This run uses the ASAP7 PDK with modified .lib files. The gates' delay, capacitance and power values were changed, so the results differ from those of the original ASAP7. The other PDK files (.lef, .gds, wire RC) are unchanged.

==> config.mk <==
export PLATFORM = asap7
export DESIGN_NAME = inst_rr_arbiter
export DESIGN_NICKNAME = d
export VERILOG_FILES = /design/src/rtl/inst_noc_pkg.sv /design/src/rtl/rr_priority_sel.sv /design/src/rtl/inst_rr_arbiter.sv
export SDC_FILE = /design/constraint.sdc
export NUM_CORES = 1
export LEC_CHECK = 0
export ABC_AREA = 1
export BUFFER_PORTS_ARGS = -buffer_cell BUFx2_ASAP7_75t_R
export CORE_MARGIN = 0.75
export CORE_UTILIZATION = 30
export CORNER = TC
export DETAILED_ROUTE_END_ITERATION = 16
export GPL_TIMING_DRIVEN = 0
export HOLD_SLACK_MARGIN = 6.0
export SLEW_MARGIN = 10
export SYNTH_ARGS = -nofsm -noshare
export SYNTH_HDL_FRONTEND = slang
export SYNTH_SLANG_ARGS = --single-unit
export TC_NLDM_LIB_FILES = /design/modified/asap7sc7p5t_AO_RVT_TT_nldm_211120.lib /design/modified/asap7sc7p5t_INVBUF_RVT_TT_nldm_220122.lib /design/modified/asap7sc7p5t_OA_RVT_TT_nldm_211120.lib /design/modified/asap7sc7p5t_SIMPLE_RVT_TT_nldm_211120.lib /design/modified/asap7sc7p5t_SEQ_RVT_TT_nldm_220123.lib
==> constraint.sdc <==
# times in ps, capacitances in fF
create_clock -name clk -period 320 [get_ports clk]
set_input_delay 64 -clock clk [delete_from_list [all_inputs] [get_ports clk]]
set_output_delay 64 -clock clk [all_outputs]
set_load 1 [all_outputs]
==> src/rtl/inst_noc_pkg.sv <==
// Shared packet layout for the instruction path between the PE FIFOs and the NoC packetizer.
package inst_noc_pkg;
  localparam int PE_ID_W = 4;
  localparam int INST_W  = 14;
  localparam int PKT_W   = INST_W + PE_ID_W;

  // Field positions inside a packet: PE_node in the low nibble, ifmap(0)/filter(1) flag above it.
  localparam int PE_NODE_LSB = 0;
  localparam int TYPE_BIT    = 4;

  typedef logic [PKT_W-1:0] inst_pkt_t;

  function automatic logic [PE_ID_W-1:0] pkt_pe_node(input inst_pkt_t pkt);
    return pkt[PE_NODE_LSB +: PE_ID_W];
  endfunction
endpackage

==> src/rtl/rr_priority_sel.sv <==
// Combinational round-robin pick: rotate the request vector so ptr sits at bit 0,
// take the lowest set bit, then map the offset back to an absolute port index.
module rr_priority_sel #(
  parameter int NUM_IN = 4,
  parameter int SRC_W  = 2
) (
  input  logic [NUM_IN-1:0] req,
  input  logic [SRC_W-1:0]  ptr,
  output logic [NUM_IN-1:0] gnt_onehot,
  output logic [SRC_W-1:0]  gnt_idx,
  output logic              any_gnt
);
  logic [2*NUM_IN-1:0] dbl;
  logic [NUM_IN-1:0]   rot;
  logic [SRC_W-1:0]    off;
  logic [SRC_W:0]      sum;

  always_comb begin
    dbl = {req, req};
    rot = dbl[ptr +: NUM_IN];
    any_gnt = |req;
    off = '0;
    // Descending scan so the lowest set bit of the rotated vector is the one that sticks.
    for (int i = NUM_IN - 1; i >= 0; i--) begin
      if (rot[i]) off = SRC_W'(i);
    end
    sum = {1'b0, ptr} + {1'b0, off};
    if (sum >= (SRC_W+1)'(NUM_IN)) sum = sum - (SRC_W+1)'(NUM_IN);
    gnt_idx = sum[SRC_W-1:0];
    gnt_onehot = '0;
    if (any_gnt) gnt_onehot[gnt_idx] = 1'b1;
  end
endmodule

==> src/rtl/inst_rr_arbiter.sv <==
// N:1 round-robin arbiter from the per-PE instruction FIFOs into one registered output stage.
// Handshake: a transfer happens on any edge where valid & ready are both 1, on both sides.
module inst_rr_arbiter
  import inst_noc_pkg::*;
#(
  parameter int NUM_IN = 4,
  parameter int PKT_W  = inst_noc_pkg::PKT_W,
  parameter int SRC_W  = $clog2(NUM_IN),
  parameter int CNT_W  = 16
) (
  input  logic                    clk,
  input  logic                    rst,
  input  logic [NUM_IN-1:0]       in_valid,
  input  logic [NUM_IN*PKT_W-1:0] in_data,
  output logic [NUM_IN-1:0]       in_ready,
  output logic                    out_valid,
  output logic [PKT_W-1:0]        out_data,
  output logic [SRC_W-1:0]        out_src,
  input  logic                    out_ready,
  output logic [CNT_W-1:0]        pkt_cnt
);
  logic [SRC_W-1:0]  rr_ptr;
  logic [NUM_IN-1:0] gnt_onehot;
  logic [SRC_W-1:0]  gnt_idx;
  logic              any_gnt;
  logic              load_en;
  logic              grant;
  logic [PKT_W-1:0]  lanes [NUM_IN];

  for (genvar g = 0; g < NUM_IN; g++) begin : g_lane
    assign lanes[g] = in_data[g*PKT_W +: PKT_W];
  end

  rr_priority_sel #(
    .NUM_IN (NUM_IN),
    .SRC_W  (SRC_W)
  ) u_sel (
    .req        (in_valid),
    .ptr        (rr_ptr),
    .gnt_onehot (gnt_onehot),
    .gnt_idx    (gnt_idx),
    .any_gnt    (any_gnt)
  );

  // The register may load when empty or when its current packet leaves this same edge.
  assign load_en  = ~rst & (~out_valid | out_ready);
  assign grant    = load_en & any_gnt;
  assign in_ready = load_en ? gnt_onehot : '0;

  always_ff @(posedge clk) begin
    if (rst) begin
      out_valid <= 1'b0;
      out_data  <= '0;
      out_src   <= '0;
      pkt_cnt   <= '0;
      rr_ptr    <= '0;
    end else begin
      if (out_valid && out_ready) pkt_cnt <= pkt_cnt + 1'b1;
      if (grant) begin
        out_data  <= lanes[gnt_idx];
        out_src   <= gnt_idx;
        out_valid <= 1'b1;
        rr_ptr    <= (gnt_idx == SRC_W'(NUM_IN - 1)) ? '0 : gnt_idx + 1'b1;
      end else if (out_ready) begin
        out_valid <= 1'b0;
      end
    end
  end
endmodule

==> asap7_excerpts/config.mk <==
# From asap7/config.mk (excerpt)
# The design's config.mk overrides what is set with ?=.
export DONT_USE_CELLS          = *x1p*_ASAP7* *xp*_ASAP7*
export DONT_USE_CELLS          += SDF* ICG*
export IO_PLACER_H             ?= M4
export IO_PLACER_V             ?= M5
export MIN_ROUTING_LAYER       ?= M2
export MIN_CLK_ROUTING_LAYER   ?= M4
export MAX_ROUTING_LAYER       ?= M7
==> asap7_excerpts/tech.lef <==
# From asap7/lef/asap7_tech_1x_201209.lef (excerpt)
LAYER M2
  TYPE ROUTING ;
  DIRECTION HORIZONTAL ;
  WIDTH 0.018 ;
  PITCH 0.045 0.036 ;
END M2
LAYER M3
  TYPE ROUTING ;
  DIRECTION VERTICAL ;
  PITCH 0.036 ;
  WIDTH 0.018 ;
END M3
LAYER M4
  TYPE ROUTING ;
  DIRECTION HORIZONTAL ;
  PITCH 0.048 ;
  WIDTH 0.024 ;
END M4
LAYER M5
  TYPE ROUTING ;
  DIRECTION VERTICAL ;
  PITCH 0.048 ;
  WIDTH 0.024 ;
END M5
LAYER M6
  TYPE ROUTING ;
  DIRECTION HORIZONTAL ;
  PITCH 0.064 ;
  WIDTH 0.032 ;
END M6
LAYER M7
  TYPE ROUTING ;
  DIRECTION VERTICAL ;
  PITCH 0.064 ;
  WIDTH 0.032 ;
  TYPE ROUTING ;
  DIRECTION VERTICAL ;
END M7
# From asap7/lef/asap7sc7p5t_28_R_1x_220121a.lef (excerpt)
SITE asap7sc7p5t
  CLASS CORE ;
  SIZE 0.054 BY 0.270 ;
END asap7sc7p5t
==> asap7_excerpts/setRC.tcl <==
# From asap7/setRC.tcl (excerpt)
# Resistance in kohm and capacitance in fF, per um of wire. Final timing uses extracted values instead.
set_layer_rc -layer M2 -resistance 4.62311E-02 -capacitance 1.84542E-01
set_layer_rc -layer M3 -resistance 3.63251E-02 -capacitance 1.53955E-01
set_layer_rc -layer M4 -resistance 2.03083E-02 -capacitance 1.89434E-01
set_layer_rc -layer M5 -resistance 1.93005E-02 -capacitance 1.71593E-01
set_layer_rc -layer M6 -resistance 1.18619E-02 -capacitance 1.76146E-01
set_layer_rc -layer M7 -resistance 1.25311E-02 -capacitance 1.47030E-01
set_wire_rc -signal -resistance 3.23151E-02 -capacitance 1.73323E-01
set_wire_rc -clock -resistance 5.13971E-02 -capacitance 1.44549E-01
==> asap7_excerpts/modified/cells.lib <==
/* modified .lib (not the original values) */
/* Excerpt of the modified library that the flow read. Cells: for some kinds of gate, the type with
   the most instances after synthesis of run 1. It also covers part of the worst setup path after
   layout of run 1. Some of that path's arcs have their delay table, with only the index points near
   the path's slews and loads. Further tables are examples, with their first few index points only.
   Units and nominal conditions, the same in each file, are given once. Other cells, attributes and
   tables are omitted. */
/* /design/modified/asap7sc7p5t_AO_RVT_TT_nldm_211120.lib (modified) */
library (asap7sc7p5t_AO_RVT_TT_nldm_211120) {
  delay_model : table_lookup;
  capacitive_load_unit (1,ff);
  leakage_power_unit : "1pW";
  time_unit : "1ps";
  voltage_unit : "1V";
  nom_voltage : 0.7;
  lu_table_template (delay_template_7x7_x1) {
    variable_1 : input_net_transition;
    variable_2 : total_output_net_capacitance;
  }
  power_lut_template (power_template_7x7_x1) {
    variable_1 : input_transition_time;
    variable_2 : total_output_net_capacitance;
  }
  cell (AOI21x1_ASAP7_75t_R) {
    area : 0.11664;
    leakage_power () {
      value : 152.351;
    }
    pin (Y) {
      direction : output;
      function : "(!A1 * !B) + (!A2 * !B)";
      timing () {
        related_pin : "A2";
        timing_sense : negative_unate;
        timing_type : combinational;
        cell_rise (delay_template_7x7_x1) {
          index_1 ("5, 10");
          index_2 ("2.88, 5.76, 11.52");
          values ( \
            "10.4631, 16.7138, 29.185", \
            "11.2542, 17.5163, 29.992" \
          );
        }
      }
      internal_power () {
        related_pin : "B";
        when : "(!A1 * !A2)";
        rise_power (power_template_7x7_x1) {
          index_1 ("5, 10");
          index_2 ("0.36, 0.72");
          values ( \
            "0.344974, 0.350341", \
            "0.33716, 0.343837" \
          );
        }
      }
    }
    pin (A1) {
      direction : input;
      capacitance : 1.15702;
      rise_capacitance : 1.14278;
      fall_capacitance : 1.15702;
    }
    pin (A2) {
      direction : input;
      capacitance : 1.00182;
      rise_capacitance : 1.00182;
      fall_capacitance : 1.00096;
    }
    pin (B) {
      direction : input;
      capacitance : 1.17974;
      rise_capacitance : 1.17974;
      fall_capacitance : 1.1777;
    }
  }
}
/* /design/modified/asap7sc7p5t_INVBUF_RVT_TT_nldm_220122.lib (modified) */
library (asap7sc7p5t_INVBUF_RVT_TT_nldm_211120) {
  lu_table_template (delay_template_7x7_x1) {
    variable_1 : input_net_transition;
    variable_2 : total_output_net_capacitance;
  }
  cell (BUFx2_ASAP7_75t_R) {
    area : 0.0729;
    leakage_power () {
      value : 140.519;
    }
    pin (Y) {
      direction : output;
      function : "A";
    }
    pin (A) {
      direction : input;
      capacitance : 0.560993;
      rise_capacitance : 0.560993;
      fall_capacitance : 0.560941;
    }
  }
  cell (BUFx3_ASAP7_75t_R) {
    area : 0.08748;
    pin (Y) {
      direction : output;
      function : "A";
      timing () {
        related_pin : "A";
        timing_sense : positive_unate;
        timing_type : combinational;
        cell_fall (delay_template_7x7_x1) {
          index_1 ("5, 10");
          index_2 ("1.44, 2.88, 5.76");
          values ( \
            "13.1452, 14.9047, 17.8741", \
            "14.483, 16.2475, 19.2156" \
          );
        }
      }
    }
    pin (A) {
      direction : input;
      capacitance : 0.661069;
      rise_capacitance : 0.661069;
      fall_capacitance : 0.661044;
    }
  }
  cell (INVx1_ASAP7_75t_R) {
    area : 0.04374;
    leakage_power () {
      value : 50.1356;
    }
    pin (Y) {
      direction : output;
      function : "!A";
    }
    pin (A) {
      direction : input;
      capacitance : 0.564134;
      rise_capacitance : 0.564134;
      fall_capacitance : 0.563879;
    }
  }
  cell (INVx6_ASAP7_75t_R) {
    area : 0.11664;
    pin (Y) {
      direction : output;
      function : "!A";
      timing () {
        related_pin : "A";
        timing_sense : negative_unate;
        timing_type : combinational;
        cell_fall (delay_template_7x7_x1) {
          index_1 ("10, 20");
          index_2 ("5.76, 11.52, 23.04");
          values ( \
            "8.03864, 11.0183, 17.0346", \
            "10.4549, 14.3517, 20.5322" \
          );
        }
      }
    }
    pin (A) {
      direction : input;
      capacitance : 3.16902;
      rise_capacitance : 3.16902;
      fall_capacitance : 3.16809;
    }
  }
}
/* /design/modified/asap7sc7p5t_OA_RVT_TT_nldm_211120.lib (modified) */
library (asap7sc7p5t_OA_RVT_TT_nldm_211120) {
  lu_table_template (delay_template_7x7_x1) {
    variable_1 : input_net_transition;
    variable_2 : total_output_net_capacitance;
  }
  cell (OA211x2_ASAP7_75t_R) {
    area : 0.11664;
    leakage_power () {
      value : 204.395;
    }
    pin (Y) {
      direction : output;
      function : "(A1 * B * C) + (A2 * B * C)";
      timing () {
        related_pin : "A1";
        timing_sense : positive_unate;
        timing_type : combinational;
        cell_rise (delay_template_7x7_x1) {
          index_1 ("5, 10");
          index_2 ("1.44, 2.88, 5.76");
          values ( \
            "27.3517, 31.7045, 38.9721", \
            "28.8166, 33.175, 40.4339" \
          );
        }
      }
    }
    pin (A1) {
      direction : input;
      capacitance : 0.527139;
      rise_capacitance : 0.521773;
      fall_capacitance : 0.527139;
    }
    pin (A2) {
      direction : input;
      capacitance : 0.558261;
      rise_capacitance : 0.557983;
      fall_capacitance : 0.558261;
    }
    pin (B) {
      direction : input;
      capacitance : 0.425317;
      rise_capacitance : 0.425317;
      fall_capacitance : 0.418553;
    }
    pin (C) {
      direction : input;
      capacitance : 0.43681;
      rise_capacitance : 0.43681;
      fall_capacitance : 0.427524;
    }
  }
}
/* /design/modified/asap7sc7p5t_SIMPLE_RVT_TT_nldm_211120.lib (modified) */
library (asap7sc7p5t_SIMPLE_RVT_TT_nldm_211120) {
  lu_table_template (delay_template_7x7_x1) {
    variable_1 : input_net_transition;
    variable_2 : total_output_net_capacitance;
  }
  power_lut_template (power_template_7x7_x1) {
    variable_1 : input_transition_time;
    variable_2 : total_output_net_capacitance;
  }
  cell (AND2x2_ASAP7_75t_R) {
    area : 0.08748;
    pin (Y) {
      direction : output;
      function : "(A * B)";
      timing () {
        related_pin : "B";
        timing_sense : positive_unate;
        timing_type : combinational;
        cell_fall (delay_template_7x7_x1) {
          index_1 ("10, 20");
          index_2 ("1.44, 2.88");
          values ( \
            "16.3513, 18.8095", \
            "19.2543, 21.6965" \
          );
        }
      }
    }
    pin (A) {
      direction : input;
      capacitance : 0.478493;
      rise_capacitance : 0.478493;
      fall_capacitance : 0.465402;
    }
    pin (B) {
      direction : input;
      capacitance : 0.521059;
      rise_capacitance : 0.520765;
      fall_capacitance : 0.521059;
    }
  }
  cell (AND3x1_ASAP7_75t_R) {
    area : 0.08748;
    leakage_power () {
      value : 134.011;
    }
    pin (Y) {
      direction : output;
      function : "(A * B * C)";
    }
    pin (A) {
      direction : input;
      capacitance : 0.583857;
      rise_capacitance : 0.583211;
      fall_capacitance : 0.583857;
    }
    pin (B) {
      direction : input;
      capacitance : 0.547485;
      rise_capacitance : 0.547485;
      fall_capacitance : 0.53569;
    }
    pin (C) {
      direction : input;
      capacitance : 0.546767;
      rise_capacitance : 0.546767;
      fall_capacitance : 0.533884;
    }
  }
  cell (NAND2x1_ASAP7_75t_R) {
    area : 0.08748;
    leakage_power () {
      value : 133.204;
    }
    pin (Y) {
      direction : output;
      function : "(!A) + (!B)";
      internal_power () {
        related_pin : "B";
        rise_power (power_template_7x7_x1) {
          index_1 ("5, 10, 20");
          index_2 ("0.72, 1.44, 2.88");
          values ( \
            "0.168689, 0.175399, 0.180834", \
            "0.162052, 0.16731, 0.173391", \
            "0.155487, 0.159488, 0.165547" \
          );
        }
      }
    }
    pin (A) {
      direction : input;
      capacitance : 0.831754;
      rise_capacitance : 0.831754;
      fall_capacitance : 0.801336;
    }
    pin (B) {
      direction : input;
      capacitance : 0.831878;
      rise_capacitance : 0.830628;
      fall_capacitance : 0.831878;
    }
  }
  cell (NAND2x2_ASAP7_75t_R) {
    area : 0.1458;
    pin (Y) {
      direction : output;
      function : "(!A) + (!B)";
      timing () {
        related_pin : "B";
        timing_sense : negative_unate;
        timing_type : combinational;
        cell_fall (delay_template_7x7_x1) {
          index_1 ("10, 20, 40");
          index_2 ("1.44, 2.88, 5.76");
          values ( \
            "5.7961, 7.32844, 10.2775", \
            "7.25669, 9.29222, 12.5168", \
            "9.12926, 11.9464, 16.3366" \
          );
        }
      }
    }
    pin (A) {
      direction : input;
      capacitance : 1.61452;
      rise_capacitance : 1.61452;
      fall_capacitance : 1.55193;
    }
    pin (B) {
      direction : input;
      capacitance : 1.7132;
      rise_capacitance : 1.71204;
      fall_capacitance : 1.7132;
    }
  }
  cell (NOR2x1_ASAP7_75t_R) {
    area : 0.08748;
    leakage_power () {
      value : 84.5247;
    }
    pin (Y) {
      direction : output;
      function : "(!A * !B)";
    }
    pin (A) {
      direction : input;
      capacitance : 0.961306;
      rise_capacitance : 0.925193;
      fall_capacitance : 0.961306;
    }
    pin (B) {
      direction : input;
      capacitance : 0.976493;
      rise_capacitance : 0.976493;
      fall_capacitance : 0.974122;
    }
  }
  cell (NOR2x2_ASAP7_75t_R) {
    area : 0.1458;
    pin (Y) {
      direction : output;
      function : "(!A * !B)";
      timing () {
        related_pin : "B";
        timing_sense : negative_unate;
        timing_type : combinational;
        cell_fall (delay_template_7x7_x1) {
          index_1 ("5, 10");
          index_2 ("1.44, 2.88, 5.76, 11.52");
          values ( \
            "5.45653, 7.21202, 10.6752, 17.4612", \
            "6.60533, 8.37331, 11.8803, 18.7065" \
          );
        }
      }
    }
    pin (A) {
      direction : input;
      capacitance : 1.85356;
      rise_capacitance : 1.78813;
      fall_capacitance : 1.85356;
    }
    pin (B) {
      direction : input;
      capacitance : 1.9688;
      rise_capacitance : 1.9688;
      fall_capacitance : 1.96178;
    }
  }
  cell (OR3x1_ASAP7_75t_R) {
    area : 0.08748;
    leakage_power () {
      value : 146.204;
    }
    pin (Y) {
      direction : output;
      function : "(A) + (B) + (C)";
      timing () {
        related_pin : "A";
        timing_sense : positive_unate;
        timing_type : combinational;
        cell_rise (delay_template_7x7_x1) {
          index_1 ("5, 10, 20");
          index_2 ("0.72, 1.44, 2.88");
          values ( \
            "9.31329, 11.4555, 15.5265", \
            "10.4863, 12.6244, 16.7019", \
            "12.4988, 14.6421, 18.724" \
          );
        }
      }
    }
    pin (A) {
      direction : input;
      capacitance : 0.697981;
      rise_capacitance : 0.697981;
      fall_capacitance : 0.695506;
    }
    pin (B) {
      direction : input;
      capacitance : 0.652613;
      rise_capacitance : 0.639257;
      fall_capacitance : 0.652613;
    }
    pin (C) {
      direction : input;
      capacitance : 0.652951;
      rise_capacitance : 0.638348;
      fall_capacitance : 0.652951;
    }
  }
}
/* /design/modified/asap7sc7p5t_SEQ_RVT_TT_nldm_220123.lib (modified) */
library (asap7sc7p5t_SEQ_RVT_TT_nldm_220123) {
  lu_table_template (delay_template_7x7) {
    variable_1 : input_net_transition;
    variable_2 : total_output_net_capacitance;
  }
  power_lut_template (passive_power_template_7x1) {
    variable_1 : input_transition_time;
  }
  cell (DFFHQNx1_ASAP7_75t_R) {
    area : 0.2916;
    leakage_power () {
      value : 264.198;
    }
    pin (QN) {
      direction : output;
      function : "IQN";
      timing () {
        related_pin : "CLK";
        timing_sense : non_unate;
        timing_type : rising_edge;
        cell_rise (delay_template_7x7) {
          index_1 ("10, 20, 40, 80");
          index_2 ("1.44, 2.88");
          values ( \
            "50.2803, 57.7421", \
            "53.3444, 60.8054", \
            "58.4233, 65.8896", \
            "65.4056, 72.8765" \
          );
        }
      }
    }
    pin (CLK) {
      direction : input;
      capacitance : 0.569683;
      rise_capacitance : 0.56936;
      fall_capacitance : 0.569683;
      internal_power () {
        when : "(!D * !QN)";
        fall_power (passive_power_template_7x1) {
          index_1 ("5, 10, 20");
          values ( \
            "0.682866, 0.678782, 0.671762" \
          );
        }
      }
    }
    pin (D) {
      direction : input;
      capacitance : 0.670586;
      rise_capacitance : 0.670586;
      fall_capacitance : 0.666847;
    }
    ff (IQN,IQNN) {
      clocked_on : "CLK";
      next_state : "!D";
    }
  }
}
Results with the modified .lib:
# == After elaboration in Yosys (flattened, before gate mapping) ==
# Index checks and enable logic that the tools add are counted.
# totals
reg_bits,39
# classes
bitwise_logic,6
reduce_logical,4
muxes,15
order_cmp,4
n_eq_ne,1
addsub,4
n_shift,1
# op_table
operator,count
$bmux 18 s2,1
$mux 18,2
$add 16x1->16 const B,1
$mux 2,6
$mux 4,2
$shiftx 8x3->4,1
$ge 3x3->1 const B,2
$reduce_or 4->1,1
$add 2x2->3,1
$lt 2x3->1 const B,1
$mux 1,3
$not 2->3,1
$add 2x1->2 const B,1
$and 1x1->1,2
$demux 1 s2,1
$eq 2x2->1 const B,1
$ge 2x1->1 const B,1
$logic_and 1x1->1,2
$not 1->1,2
$reduce_bool 2->1,1
$sub 2x1->2 const B,1
$or 1x1->1,1

# == Logic depth before layout (Yosys ltp) ==
# Gate-level depths: netlist of run 1.
# depth
ltp_word,14
mapped_depth,16

# == Hierarchy ==
# Synthesis of run 1 repeated with hierarchy kept, for this count alone.
# hier_totals
cells_unflattened,397
area_unflattened_um2,46.539
# by_module_without_submodules
module,cells_each,area_each_um2,n_inst
inst_rr_arbiter,335,39.556,1
rr_priority_sel,62,6.984,1

# == Least setup slack after synthesis of run 1 ==
# OpenSTA, ideal clock, no wires.
# synth_path
path_type,register to output
startpoint,reg rr_ptr[0]
endpoint,out in_ready[0]
path_buffers,3
t_arrival_ps,220.0
path_stages_with_launch,14
path_slack_ps,36.0
path_cell_list,DFFHQNx1 > BUFx6f > INVx5 > BUFx12f > NAND2x1 > AOI21x1 > NOR2x2 > AOI21x1 > AOI21x1 > INVx1 > AOI21x1 > NOR2x2 > BUFx6f > AND2x2
# synth_between
elab_chain_len,14
elab_cells_between_ends,16
cone_classes,add/sub (2); order compare (3); shift (1); mux (9); reduce/logical (1)
# synth_rtl
item,line_no,source
from (decl),inst_rr_arbiter.sv:22,logic [SRC_W-1:0] rr_ptr;
from (signal assigned),inst_rr_arbiter.sv:63,rr_ptr <= (gnt_idx == SRC_W'(NUM_IN - 1)) ? '0 : gnt_idx + 1'b1;
$shiftx 8x3->4,rr_priority_sel.sv:20,rot = dbl[ptr +: NUM_IN];
$mux 2 (4 in a row),rr_priority_sel.sv:25,if (rot[i]) off = SRC_W'(i);
$add 2x2->3 *,rr_priority_sel.sv:27,"sum = {1'b0, ptr} + {1'b0, off};"
$ge 3x3->1 / $sub 2x1->2 (equally long branches),rr_priority_sel.sv:28,if (sum >= (SRC_W+1)'(NUM_IN)) sum = sum - (SRC_W+1)'(NUM_IN);
$mux 2 *,rr_priority_sel.sv:28,
$lt 2x3->1 (not written as such) / $ge 2x1->1 (equally long branches),rr_priority_sel.sv:31,if (any_gnt) gnt_onehot[gnt_idx] = 1'b1;
$logic_and 1x1->1 (not written as such),rr_priority_sel.sv:31,
$mux 1 (not written as such),rr_priority_sel.sv:31,
$demux 1 s2 *,rr_priority_sel.sv:31,
$mux 4 *,rr_priority_sel.sv:31,
$mux 4 *,inst_rr_arbiter.sv:48,assign in_ready = load_en ? gnt_onehot : '0;
to (decl),inst_rr_arbiter.sv:15,"output logic [NUM_IN-1:0] in_ready,"
# Mark *: on every way between the ends. The rest lies on a longest branch, timed or not.

# == Worst setup path in the final report of run 1 ==
# Same ends and word-level chain as after synthesis.

# == Cells and area after synthesis of run 1, for the excerpt's cell types ==
# synth_cells_by_type
cell,count,area_um2
AOI21x1,95,11.081
NAND2x1,95,8.311
INVx1,79,3.455
DFFHQNx1,39,11.372
NOR2x1,18,1.575
AND3x1,11,0.962
BUFx2,11,0.802
BUFx3,6,0.525
NAND2x2,5,0.729
AND2x2,5,0.437
OR3x1,4,0.350
NOR2x2,3,0.437
OA211x2,1,0.117
other types (13),78,7.917
total,450,48.070

# == Slew, load and delay along the final worst setup path of run 1 ==
# Extracted parasitics: loads include the wires, and delays are computed at the effective capacitance, not at the whole load.
# layout_path_start
path_type,register to output
launch_clock_arrival_ps,46.0
# layout_path_arcs
cell,arc,edge_in_out,input_wire_delay_ps,input_slew_ps,fanout,output_load_fF,cell_delay_ps,out_arrival_ps
DFFHQNx1,CLK to QN,rise to rise,0.0,23.0,1,1.53,54.5,100.5
BUFx6f,A to Y,rise to rise,0.2,24.0,5,7.41,18.8,119.5
INVx6,A to Y,rise to fall,1.0,13.1,4,5.30,8.3,128.9
BUFx12f,A to Y,fall to fall,0.6,9.4,5,5.85,14.0,143.5
NAND2x2,B to Y,fall to rise,0.6,7.1,1,1.05,5.9,150.0
AOI21x1,A2 to Y,rise to fall,0.1,8.6,1,2.02,6.9,157.0
NOR2x2,A to Y,fall to rise,0.2,10.5,3,3.69,11.1,168.3
NAND2x2,B to Y,rise to fall,0.3,15.6,2,2.06,7.4,175.9
AOI21x1,A2 to Y,fall to rise,0.1,8.4,3,3.38,12.0,188.0
NOR2x1,B to Y,rise to fall,0.1,20.6,1,1.14,9.8,197.9
NOR2x1,B to Y,fall to rise,0.1,10.4,2,2.89,13.2,211.2
BUFx6f,A to Y,rise to rise,0.3,21.8,2,3.08,16.0,227.5
NOR2x2,B to Y,rise to fall,0.3,7.3,3,3.18,8.0,235.8
AND2x2,B to Y,fall to fall,0.2,16.3,1,0.71,16.9,252.9
BUFx3,A to Y,fall to fall,0.1,5.9,1,1.64,13.5,266.5
# layout_path_end
t_arrival_ps,266.8
required_time_ps,256.0
path_slack_ps,-10.8

Results with the modified .lib:
==> flow_summary.json, run 1 <==
{
  "status": "finished, violations left",
  "violations": "setup timing",
  "multi_input_area_sq_um": 30.8,
  "gp_congestion": 0.573,
  "powerDensity_mw_per_mm2": 20400,
  "drt_iter0_drc": 82,
  "syn_nets": 529,
  "worst_pin_slew_ps": 64.3,
  "startpoint_type": "register",
  "root_buffer": "BUFx4",
  "power_leakage_nw": 60.4,
  "fin_util_pct": 39.9,
  "postRouteAntennaNets": 0,
  "rows": 46,
  "wl_per_cell_um": 1.70,
  "clock_sinks": 39,
  "die_h_um": 14.2,
  "grt_start_max_net_pins": 14,
  "min_path_type": "in -> reg",
  "core-area_sq_um": 157,
  "crit_type": "reg -> out",
  "hold_path_depth": 4,
  "avgViaCountPerCell": 6.08,
  "overflow": 0,
  "slew-limit-headroom_pct": 79.9,
  "grt_pass1_vias": 4145,
  "grt_pass1_wl_um": 1860,
  "whs_endpoint": "out_data[1]",
  "synth-simple-area-share_pct": 28.6,
  "sw_frac_of_total_pct": 49.6,
  "portBuffers": 118,
  "die_w_um": 14.2,
  "required_ps": 256,
  "regToRegSetupSlack_ps": 29,
  "crit_fanout": 5,
  "cp-end-kind": "primary output",
  "synth_xor_area_share_pct": 0,
  "synth_top_area_share_pct": 23.7,
  "p_sw_w": 0.000633,
  "cts_tree": "done",
  "fin_ws_ps": -10.8,
  "boundaryPins": 120,
  "area_growth_pct": 30.1,
  "setup_viol": 4,
  "power_w": 0.00128,
  "grt_use_total_pct": 7.19,
  "vdd_drop_max_v": 0.00611,
  "cts_made_buffers": 5,
  "drc_errors": 0,
  "ff2ff_path_depth": 18,
  "combPwrFrac_pct": 74.3,
  "ys_top_cells_by_area": "DFFHQNx1 24%, AOI21x1 23%, NAND2x1 17%, AO21x1 10%, INVx1 7.2%",
  "hold_violations": 0,
  "synth_fa_ha_area_share_pct": 0,
  "synth_cell_type_count": 26,
  "p_int_w": 0.000643,
  "fill_cells": 838,
  "n_antenna_cell": 0,
  "cap_violations": 0,
  "dieArea_sq_um": 200,
  "clk_latency_ps": 46,
  "cp.arrival_ps": 267,
  "synth_area_per_cell_sq_um": 0.107,
  "seqPwrFrac_pct": 18.9,
  "drive_above_1_share_pct": 32.7,
  "regArea_sq_um": 11.4,
  "initial_core_util_pct": 30.6,
  "min_period_over_period_pct": 103,
  "first_pass_iters": 3,
  "postSynthCellCount": 450,
  "grt_setup_unrepaired": "true",
  "r2r_end": "out_data[9]",
  "synth_compound_area_share_pct": 35.0,
  "finalCriticalPeriod_ps": 331,
  "clock_skew_ps": 3.67,
  "layout.nets": 674,
  "synth_comb_area_leader": "compound AO/OA/AOI/OAI gates",
  "cts.path.max_buffers": 2,
  "r2r_start": "rr_ptr[0]",
  "yosysWarnings": 1,
  "syn_area_sq_um": 48.1,
  "yosysTopAreaCell": "DFFHQNx1",
  "vias": 4182,
  "clkPwrFrac_pct": 6.8,
  "pre_cts_slack_ps": -7.68,
  "cts.clk_slew.worst_paths_ps": 23,
  "ys_seq_area_share_pct": 23.7,
  "hpwlAfterDp_um": 957,
  "finalMaxSlewViolations": 0,
  "hp-start": "in_data[55]",
  "htreeDepth": 2,
  "synth_seq_cells": 39,
  "fmax_mhz": 3020,
  "wirelength_um": 1170
}
==> cells by family after synthesis <==
kind of cell	after synthesis
DFF	39
AOI/OAI and AO/OA	157
and+or+nand+nor	148
buffers and inverters	106
==> layer usage <==
layer,wire [um],up-vias,GRT usage (%)
M6,0,0,0
M1,-,1719,-
M2,448,2176,16.0
M5,74,0,2.77
M4,83,87,1.68
M3,566,200,14.5
M7,0,-,0
==> placed cells by master, fill, tap and decap left out <==
cell | synthesis | final
DFFHQNx1 | 39 | 39
AOI21x1 | 95 | 95
OA21x2 | 1 | 1
NOR2x2 | 3 | 5
AOI211x1 | 2 | 2
BUFx4 | 0 | 5
NAND2x1 | 95 | 93
OA211x2 | 1 | 1
BUFx12f | 1 | 1
INVx6 | 0 | 1
BUFx4f | 3 | 3
INVx4 | 0 | 2
NAND3x1 | 4 | 4
OR3x1 | 4 | 4
BUFx3 | 6 | 26
INVx5 | 1 | 1
AND4x1 | 2 | 2
AND3x1 | 11 | 11
BUFx2 | 11 | 124
INVx2 | 1 | 3
BUFx6f | 4 | 9
INVx1 | 79 | 76
NOR2x1 | 18 | 16
AOI22x1 | 1 | 1
NAND2x2 | 5 | 7
AND2x2 | 5 | 5
AO21x1 | 56 | 56
INVx3 | 0 | 1
OR4x1 | 1 | 1
OAI21x1 | 1 | 1
==> power by group through the flow <==
stage / clock network, W / logic, W / registers, W
after floorplan: 0 / 0.000750 / 0.000247
after detailed placement: 0 / 0.000876 / 0.000249
after global routing: 0.0000933 / 0.000999 / 0.000243
after CTS: 0.0000889 / 0.000951 / 0.000241
after global placement: 0 / 0.000871 / 0.000249
final: 0.0000871 / 0.000948 / 0.000241
==> metrics by stage <==
step / instance area, sq um / setup TNS (ps) / cells / hold slack (ps)
2_1_floorplan: 48.1 / 0 / 450 / 48.4
3_3_place_gp: 59.4 / -5.53 / 660 / 49.6
3_5_place_dp: 59.4 / -7.68 / 660 / 49.7
4_1_cts: 62.5 / -33.7 / 688 / 35.7
5_1_grt: 62.6 / -86.1 / 688 / 35.4
6_report: 62.6 / -31.2 / 688 / 36.2
==> registers in the layout (all words and copies together), names as in the netlist <==
name and cells:
out_data 18, pkt_cnt 16, out_src 2, rr_ptr 2, out_valid 1
==> critical path, stage by stage, from the launching register on <==
cell	delay, ps
DFFHQNx1	55
BUFx6f	19
INVx6	8
BUFx12f	14
NAND2x2	6
AOI21x1	7
NOR2x2	11
NAND2x2	7
AOI21x1	12
NOR2x1	10
NOR2x1	13
BUFx6f	16
NOR2x2	8
AND2x2	17
BUFx3	14
==> cell usage after synthesis (all sizes together) <==
library cell  count
AOI211            2
AND4              2
OA21              1
INV              81
NAND2           100
OAI21             1
OR3               4
AND3             11
NAND3             4
AOI21            95
OR4               1
AND2              5
BUF              25
AOI22             1
OA211             1
NOR2             21
DFFHQN           39
AO21             56
==> worst max-delay path by stage <==
| stage | from | end | depth (start not counted) |
|---|---|---|---|
| after floorplan | rr_ptr[0] | in_ready[0] | 13 |
| after global routing | rr_ptr[0] | in_ready[0] | 14 |
| after global placement | in_valid[3] | in_ready[0] | 13 |
| final | rr_ptr[0] | in_ready[0] | 14 |
| after detailed placement | in_valid[0] | in_ready[0] | 13 |
| after CTS | rr_ptr[0] | in_ready[0] | 14 |
==> repair_timing <==
item | 4_1_cts | 5_1_grt
setup endpoints to repair | 4 | 4
resized for setup | 19 | 1
hold buffers | 0 | 0
pin swaps | 13 | 3
setup buffers | 21 | 0
==> final cells by class <==
cell class / count / share of cell area (%)
multi-input combinational: 305 / 49.2
sequential: 39 / 18.2
timing repair buffer: 139 / 17.2
inverter: 81 / 5.90
tap: 92 / 4.29
buffer: 24 / 4.01
clock buffer: 5 / 0.816
clock inverter: 3 / 0.443
Power figures use the tool's default switching activity.
==> run 2, diff against run 1 <==
--- a/config.mk
+++ b/config.mk
@@ -10,6 +10,7 @@
 export CORE_MARGIN = 0.75
 export CORE_UTILIZATION = 30
 export CORNER = TC
+export CTS_CLUSTER_DIAMETER = 20
 export DETAILED_ROUTE_END_ITERATION = 16
 export GPL_TIMING_DRIVEN = 0
 export HOLD_SLACK_MARGIN = 6.0
@@ -18,3 +19,4 @@
 export SYNTH_HDL_FRONTEND = slang
 export SYNTH_SLANG_ARGS = --single-unit
 export TC_NLDM_LIB_FILES = /design/modified/asap7sc7p5t_AO_RVT_TT_nldm_211120.lib /design/modified/asap7sc7p5t_INVBUF_RVT_TT_nldm_220122.lib /design/modified/asap7sc7p5t_OA_RVT_TT_nldm_211120.lib /design/modified/asap7sc7p5t_SIMPLE_RVT_TT_nldm_211120.lib /design/modified/asap7sc7p5t_SEQ_RVT_TT_nldm_220123.lib
+export TNS_END_PERCENT = 30
Results with the modified .lib:
==> run 2 against run 1 <==
  * The flow still finishes with violations (setup timing)
  * Sequential power hardly changed
  * Highest routed layer unchanged
  * Die area stayed put
  * Core utilization stayed put
  * Routed wire length stayed put
  * Cell count stayed put
  * Flip-flop and latch count stayed put
  * Fmax stayed put
  * Worst hold slack stayed put
  * Sequential share of layout area stayed put
  * Setup slack stayed put
  * Final area stayed put
==> flow_summary.json, run 2 (same netlist as run 1, synthesis figures left out) <==
{
  "finalCriticalPeriod_ps": 331,
  "p_sw_w": 0.000633,
  "n_antenna_cell": 0,
  "combPwrFrac_pct": 74.3,
  "min_path_type": "in -> reg",
  "fmax_mhz": 3020,
  "portBuffers": 118,
  "hpwlAfterDp_um": 957,
  "crit_type": "reg -> out",
  "powerDensity_mw_per_mm2": 20400,
  "final_cells": 688,
  "top_register": "out_data",
  "vias": 4182,
  "r2r_start": "rr_ptr[0]",
  "cp.arrival_ps": 267,
  "hold_ws_ps": 36.2,
  "violations": "setup timing",
  "grt_pass1_wl_um": 1860,
  "postRouteAntennaNets": 0,
  "clk_latency_ps": 46,
  "drive_above_1_share_pct": 32.7,
  "cp-end-kind": "primary output",
  "min_period_over_period_pct": 103,
  "fin_ws_ps": -10.8,
  "seqPwrFrac_pct": 18.9,
  "grt_use_total_pct": 7.19,
  "power_w": 0.00128,
  "fill_cells": 838,
  "layout_commonest_cell": "BUFx2",
  "overflow": 0,
  "required_ps": 256,
  "sw_frac_of_total_pct": 49.6,
  "root_buffer": "BUFx4",
  "reg.largest.list": "out_data (18), pkt_cnt (16)",
  "startpoint_type": "register",
  "drt_iter0_drc": 82,
  "layout.nets": 674,
  "crit_path_top_delay_cell": "DFFHQNx1",
  "multi_input_area_sq_um": 30.8,
  "startpoint": "rr_ptr[0]",
  "slowest_delay_ps": 55,
  "slew-limit-headroom_pct": 79.9,
  "grt_start_max_net_pins": 14,
  "cp.depth": 14,
  "hold_buffers": 0,
  "grt_setup_unrepaired": "true",
  "die_h_um": 14.2,
  "cp-endpoint": "in_ready[0]",
  "cts_made_buffers": 5,
  "clock_sinks": 39,
  "cts.clk_slew.worst_paths_ps": 23,
  "wirelength_um": 1170,
  "wl_m3_um": 566,
  "dieArea_sq_um": 200,
  "rows": 46,
  "grt_pass1_vias": 4145,
  "area_growth_pct": 30.1,
  "r2r_end": "out_data[9]",
  "hold_violations": 0,
  "status": "finished, violations left",
  "power_leakage_nw": 60.4,
  "cpLargestDelayFamily": "simple AND/OR/NAND/NOR gates",
  "setup_viol": 4,
  "wl_per_cell_um": 1.70,
  "largest_reg_flops": 18,
  "boundaryPins": 120,
  "cts_tree": "done",
  "clock_skew_ps": 3.67,
  "avgViaCountPerCell": 6.08,
  "p_int_w": 0.000643,
  "first_pass_iters": 3,
  "crit_buf_inv": 5,
  "die_w_um": 14.2,
  "pre_cts_slack_ps": -7.68,
  "vdd_drop_max_v": 0.00611,
  "gp_congestion": 0.573,
  "regToRegSetupSlack_ps": 29,
  "initial_core_util_pct": 30.6,
  "fin_util_pct": 39.9,
  "placedCellCount": 660,
  "final_cell_mix": "124 x BUFx2, 95 x AOI21x1, 93 x NAND2x1, 76 x INVx1, 56 x AO21x1",
  "cap_violations": 0,
  "cts.path.max_buffers": 2,
  "worst_pin_slew_ps": 64.3,
  "path_cells": "BUFx6f > INVx6 > BUFx12f > NAND2x2 > AOI21x1 > NOR2x2 > NAND2x2 > AOI21x1 > NOR2x1 > NOR2x1 > BUFx6f > NOR2x2 > AND2x2 > BUFx3",
  "wl_m2_um": 448,
  "finalMaxSlewViolations": 0,
  "drc_errors": 0,
  "htreeDepth": 2,
  "wl_m4_um": 83,
  "clkPwrFrac_pct": 6.8,
  "ff2ff_path_depth": 18,
  "regArea_sq_um": 11.4,
  "crit_fanout": 5,
  "core-area_sq_um": 157
}
==> run 2: cell counts in the layout (fill, tap and decap cells not counted) <==
No cell type changed its count.
==> run 2: worst min path at each step <==
stage                startpoint      endpoint  depth (start not counted)
global route        in_data[55]   out_data[1]                          4
floorplan           out_data[2]   out_data[2]                          2
detailed placement  out_data[2]   out_data[2]                          2
CTS                 in_data[29]  out_data[11]                          5
finish              in_data[55]   out_data[1]                          4
global placement    out_data[0]   out_data[0]                          2
==> run 2: worst reg2reg max path: cells and delay by family (launching register included) <==
| kind | cells | stage delay, ps |
|---|---|---|
| buffers and inverters | 8 | 133 |
| AND/OR/NAND/NOR | 6 | 58 |
| flip-flops | 1 | 55 |
| AO/OA/AOI/OAI | 4 | 34 |
==> run 2: power groups by stage <==
stage | clock network (W) | logic, W | registers, W
global route | 0.0000933 | 0.000999 | 0.000243
CTS | 0.0000889 | 0.000951 | 0.000241
global placement | 0 | 0.000871 | 0.000249
finish | 0.0000871 | 0.000948 | 0.000241
detailed placement | 0 | 0.000876 | 0.000249
floorplan | 0 | 0.000750 | 0.000247
==> run 2: metrics by stage <==
| step | cell area, sq um | setup TNS (ps) |
|---|---|---|
| CTS | 62.5 | -33.7 |
| detailed placement | 59.4 | -7.68 |
| global route | 62.6 | -86.1 |
| floorplan | 48.1 | 0 |
| finish | 62.6 | -31.2 |
| global placement | 59.4 | -5.53 |
==> run 2: timing repair <==
| item | CTS | global route |
|---|---|---|
| gates cloned | 0 | 0 |
| endpoints found under the setup margin | 4 | 4 |
| pin swaps | 13 | 3 |
| setup buffers | 21 | 0 |
| resized for setup | 19 | 1 |
==> run 2: cell type report <==
class                           count  area share [%]
Inverter                           81            5.90
Sequential cell                    39            18.2
Buffer                             24            4.01
Multi-Input combinational cell    305            49.2
Timing Repair Buffer              139            17.2
Clock buffer                        5           0.816
Clock inverter                      3           0.443
Tap cell                           92            4.29
==> run 2: routing by layer <==
| metal | track usage [%] | up-vias | part of all wire, % |
|---|---|---|---|
| M7 | 0 | - | 0 |
| M1 | - | 1719 | - |
| M4 | 1.68 | 87 | 7.1 |
| M6 | 0 | 0 | 0 |
| M2 | 16.0 | 2176 | 38 |
| M3 | 14.5 | 200 | 48 |
| M5 | 2.77 | 0 | 6.3 |
==> run 3, diff against run 2 <==
--- a/config.mk
+++ b/config.mk
@@ -5,8 +5,7 @@
 export SDC_FILE = /design/constraint.sdc
 export NUM_CORES = 1
 export LEC_CHECK = 0
-export ABC_AREA = 1
-export BUFFER_PORTS_ARGS = -buffer_cell BUFx2_ASAP7_75t_R
+export BUFFER_PORTS_ARGS = -buffer_cell BUFx4_ASAP7_75t_R
 export CORE_MARGIN = 0.75
 export CORE_UTILIZATION = 30
 export CORNER = TC
Results with the modified .lib:
==> run 3 against run 2 <==
  * The flow now finishes without violations
  * Worst hold slack worse by 10 ps
  * Routed wire length is 2.1% higher
  * Non-clock buffer count is 16 lower
  * First-iteration DRC count grew 56%
  * Power is 54% lower
  * Sequential share of layout area grew 1.5 points
  * Critical path depth is 6 lower
  * Die area decreased by 11%
  * Clock power up 2.5%
  * Synthesized cell count shrank 19%
  * Register-to-register slack better by 36 ps
  * Via count shrank 7.3%
  * Largest cell class unchanged
  * Largest power group unchanged
  * Highest routed layer unchanged
==> flow_summary.json, run 3 <==
{
  "status": "completed",
  "yosysMostFrequentCell": "AND3x1",
  "grt_pass1_vias": 3706,
  "async_flop_share_pct": 0,
  "ys_top_cells_by_area": "DFFHQNx1 27%, AND3x1 9.7%, AOI211x1 7.8%, AO221x1 6.5%, OA21x2 5.5%",
  "synth_compound_area_share_pct": 33.3,
  "boundaryPins": 120,
  "rows": 43,
  "min_path_type": "in -> reg",
  "required_ps": 256,
  "core-area_sq_um": 137,
  "vias": 3877,
  "finalCriticalPeriod_ps": 309,
  "crit_fanout": 10,
  "min_period_over_period_pct": 96.7,
  "avgViaCountPerCell": 6.74,
  "cts_made_buffers": 5,
  "cts_tree": "done",
  "synth_seq_cells": 39,
  "syn_nets": 444,
  "postSynthCellCount": 365,
  "worst_pin_slew_ps": 60.6,
  "postRouteAntennaNets": 0,
  "initial_core_util_pct": 30.8,
  "die_h_um": 13.4,
  "p_sw_w": 0.000210,
  "synth_area_per_cell_sq_um": 0.116,
  "power_w": 0.000585,
  "cts.clk_slew.worst_paths_ps": 23,
  "cap_violations": 0,
  "die_w_um": 13.4,
  "drc_errors": 0,
  "clock_sinks": 39,
  "grt_use_total_pct": 8.08,
  "sw_frac_of_total_pct": 35.8,
  "synth_top_area_share_pct": 26.9,
  "clk_latency_ps": 47,
  "p_int_w": 0.000375,
  "wl_per_cell_um": 2.08,
  "area_growth_pct": 36.5,
  "syn_area_sq_um": 42.4,
  "hold_violations": 0,
  "reg.largest.list": "out_data (18), pkt_cnt (16)",
  "powerDensity_mw_per_mm2": 10100,
  "vdd_drop_max_v": 0.00234,
  "fmax_mhz": 3230,
  "drive_above_1_share_pct": 45.0,
  "finalMaxSlewViolations": 0,
  "setup_viol": 0,
  "synth_common_cells": "47 x AND3x1, 45 x INVx1, 39 x DFFHQNx1",
  "layout_commonest_cell": "BUFx4",
  "cp.arrival_ps": 245,
  "clock_skew_ps": 4.95,
  "synthFlopType": "DFFHQNx1",
  "synth_fa_ha_area_share_pct": 0.310,
  "ys_seq_area_share_pct": 26.9,
  "first_pass_iters": 4,
  "largest_reg_flops": 18,
  "top_register": "out_data",
  "final_cell_mix": "120 x BUFx4, 47 x AND3x1, 44 x INVx1, 39 x DFFHQNx1",
  "crit_type": "reg -> out",
  "clkPwrFrac_pct": 15.3,
  "synth_cell_type_count": 27,
  "cp-end-kind": "primary output",
  "regArea_sq_um": 11.4,
  "n_antenna_cell": 0,
  "overflow": 0,
  "root_buffer": "BUFx4",
  "synth_xor_area_share_pct": 2.31,
  "power_leakage_nw": 61.4,
  "grt_setup_unrepaired": "false",
  "layout.nets": 567,
  "synth_comb_area_leader": "compound AO/OA/AOI/OAI gates",
  "grt_pass1_wl_um": 1830,
  "gp_congestion": 0.565,
  "yosysWarnings": 1,
  "seqPwrFrac_pct": 36.6,
  "fill_cells": 770,
  "cts.path.max_buffers": 2,
  "hpwlAfterDp_um": 944,
  "multi_input_area_sq_um": 26.7,
  "yosysTopAreaCell": "DFFHQNx1",
  "synth-simple-area-share_pct": 27.1,
  "dieArea_sq_um": 179,
  "portBuffers": 115,
  "wirelength_um": 1200,
  "htreeDepth": 2,
  "grt_start_max_net_pins": 14,
  "setup_tns_ps": 0,
  "startpoint_type": "register",
  "combPwrFrac_pct": 48.1,
  "slew-limit-headroom_pct": 81.0,
  "drt_iter0_drc": 128
}
[run 3: worst paths after layout]
kind	startpoint	endpoint	slack, ps	cells after the start
setup / recovery	rr_ptr[0]	in_ready[1]	11	8
hold / removal	rst	out_src[1]	26	2
setup reg to reg	out_valid	pkt_cnt[15]	65	6
hold reg to reg	out_src[1]	out_src[1]	48	1
[run 3: timing repair]
action	CTS	global route
pin swaps	0	1
hold buffers	0	0
endpoints found under the setup margin	2	4
setup buffers	1	2
resized for setup	5	0
[run 3: cell type report]
| class | count | area share (%) |
|---|---|---|
| clock buffers | 5 | 0.883 |
| multi-input cells | 250 | 46.2 |
| inverters | 45 | 3.43 |
| repair buffers | 118 | 20.8 |
| well taps | 86 | 4.34 |
| flip-flops and latches | 39 | 19.7 |
| clock inverters | 3 | 0.832 |
| plain buffers | 29 | 3.86 |
[run 3: worst max-delay path, cell delays in order, from the launching register on]
cell and delay [ps]:
DFFHQNx1 48, BUFx3 22, AO22x1 31, NAND2x2 16, NAND2x1 8, BUFx3 21
OR3x1 23, INVx1 8, BUFx4 18
[run 3: routing by layer]
layer,wire length (um),track usage (%)
M7,0,0
M6,0,0
M5,59,2.51
M4,116,3.20
M3,535,15.1
M2,485,18.7
[run 3: power by group through the flow]
stage	combinational (W)	sequential (W)	clock, W
2_1_floorplan	0.000201	0.000222	0
3_3_place_gp	0.000277	0.000222	0
3_5_place_dp	0.000279	0.000222	0
4_1_cts	0.000284	0.000214	0.0000898
5_1_grt	0.000297	0.000215	0.0000941
6_report	0.000282	0.000214	0.0000893
[run 3: stage by stage]
| step | utilization (%) | hold WS [ps] | area [sq um] | setup WS [ps] | instances |
|---|---|---|---|---|---|
| 4_1_cts | 42.1 | 26.6 | 57.8 | 2.71 | 575 |
| 3_3_place_gp | 41.2 | 47.8 | 56.6 | 12.7 | 566 |
| 3_5_place_dp | 41.2 | 47.5 | 56.6 | 12.1 | 566 |
| 2_1_floorplan | - | 45.9 | 42.4 | 44.0 | 365 |
| 5_1_grt | 42.1 | 26.0 | 57.8 | 0.776 | 575 |
| 6_report | 42.1 | 26.0 | 57.8 | 10.7 | 575 |
[run 3: logic make-up after synthesis]
kind of cell	count (synthesis)
and+or+nand+nor	129
adders and majority gates	1
xor gates and xnor gates	6
DFF	39
AOI/OAI and AO/OA	114
buffers and inverters	76
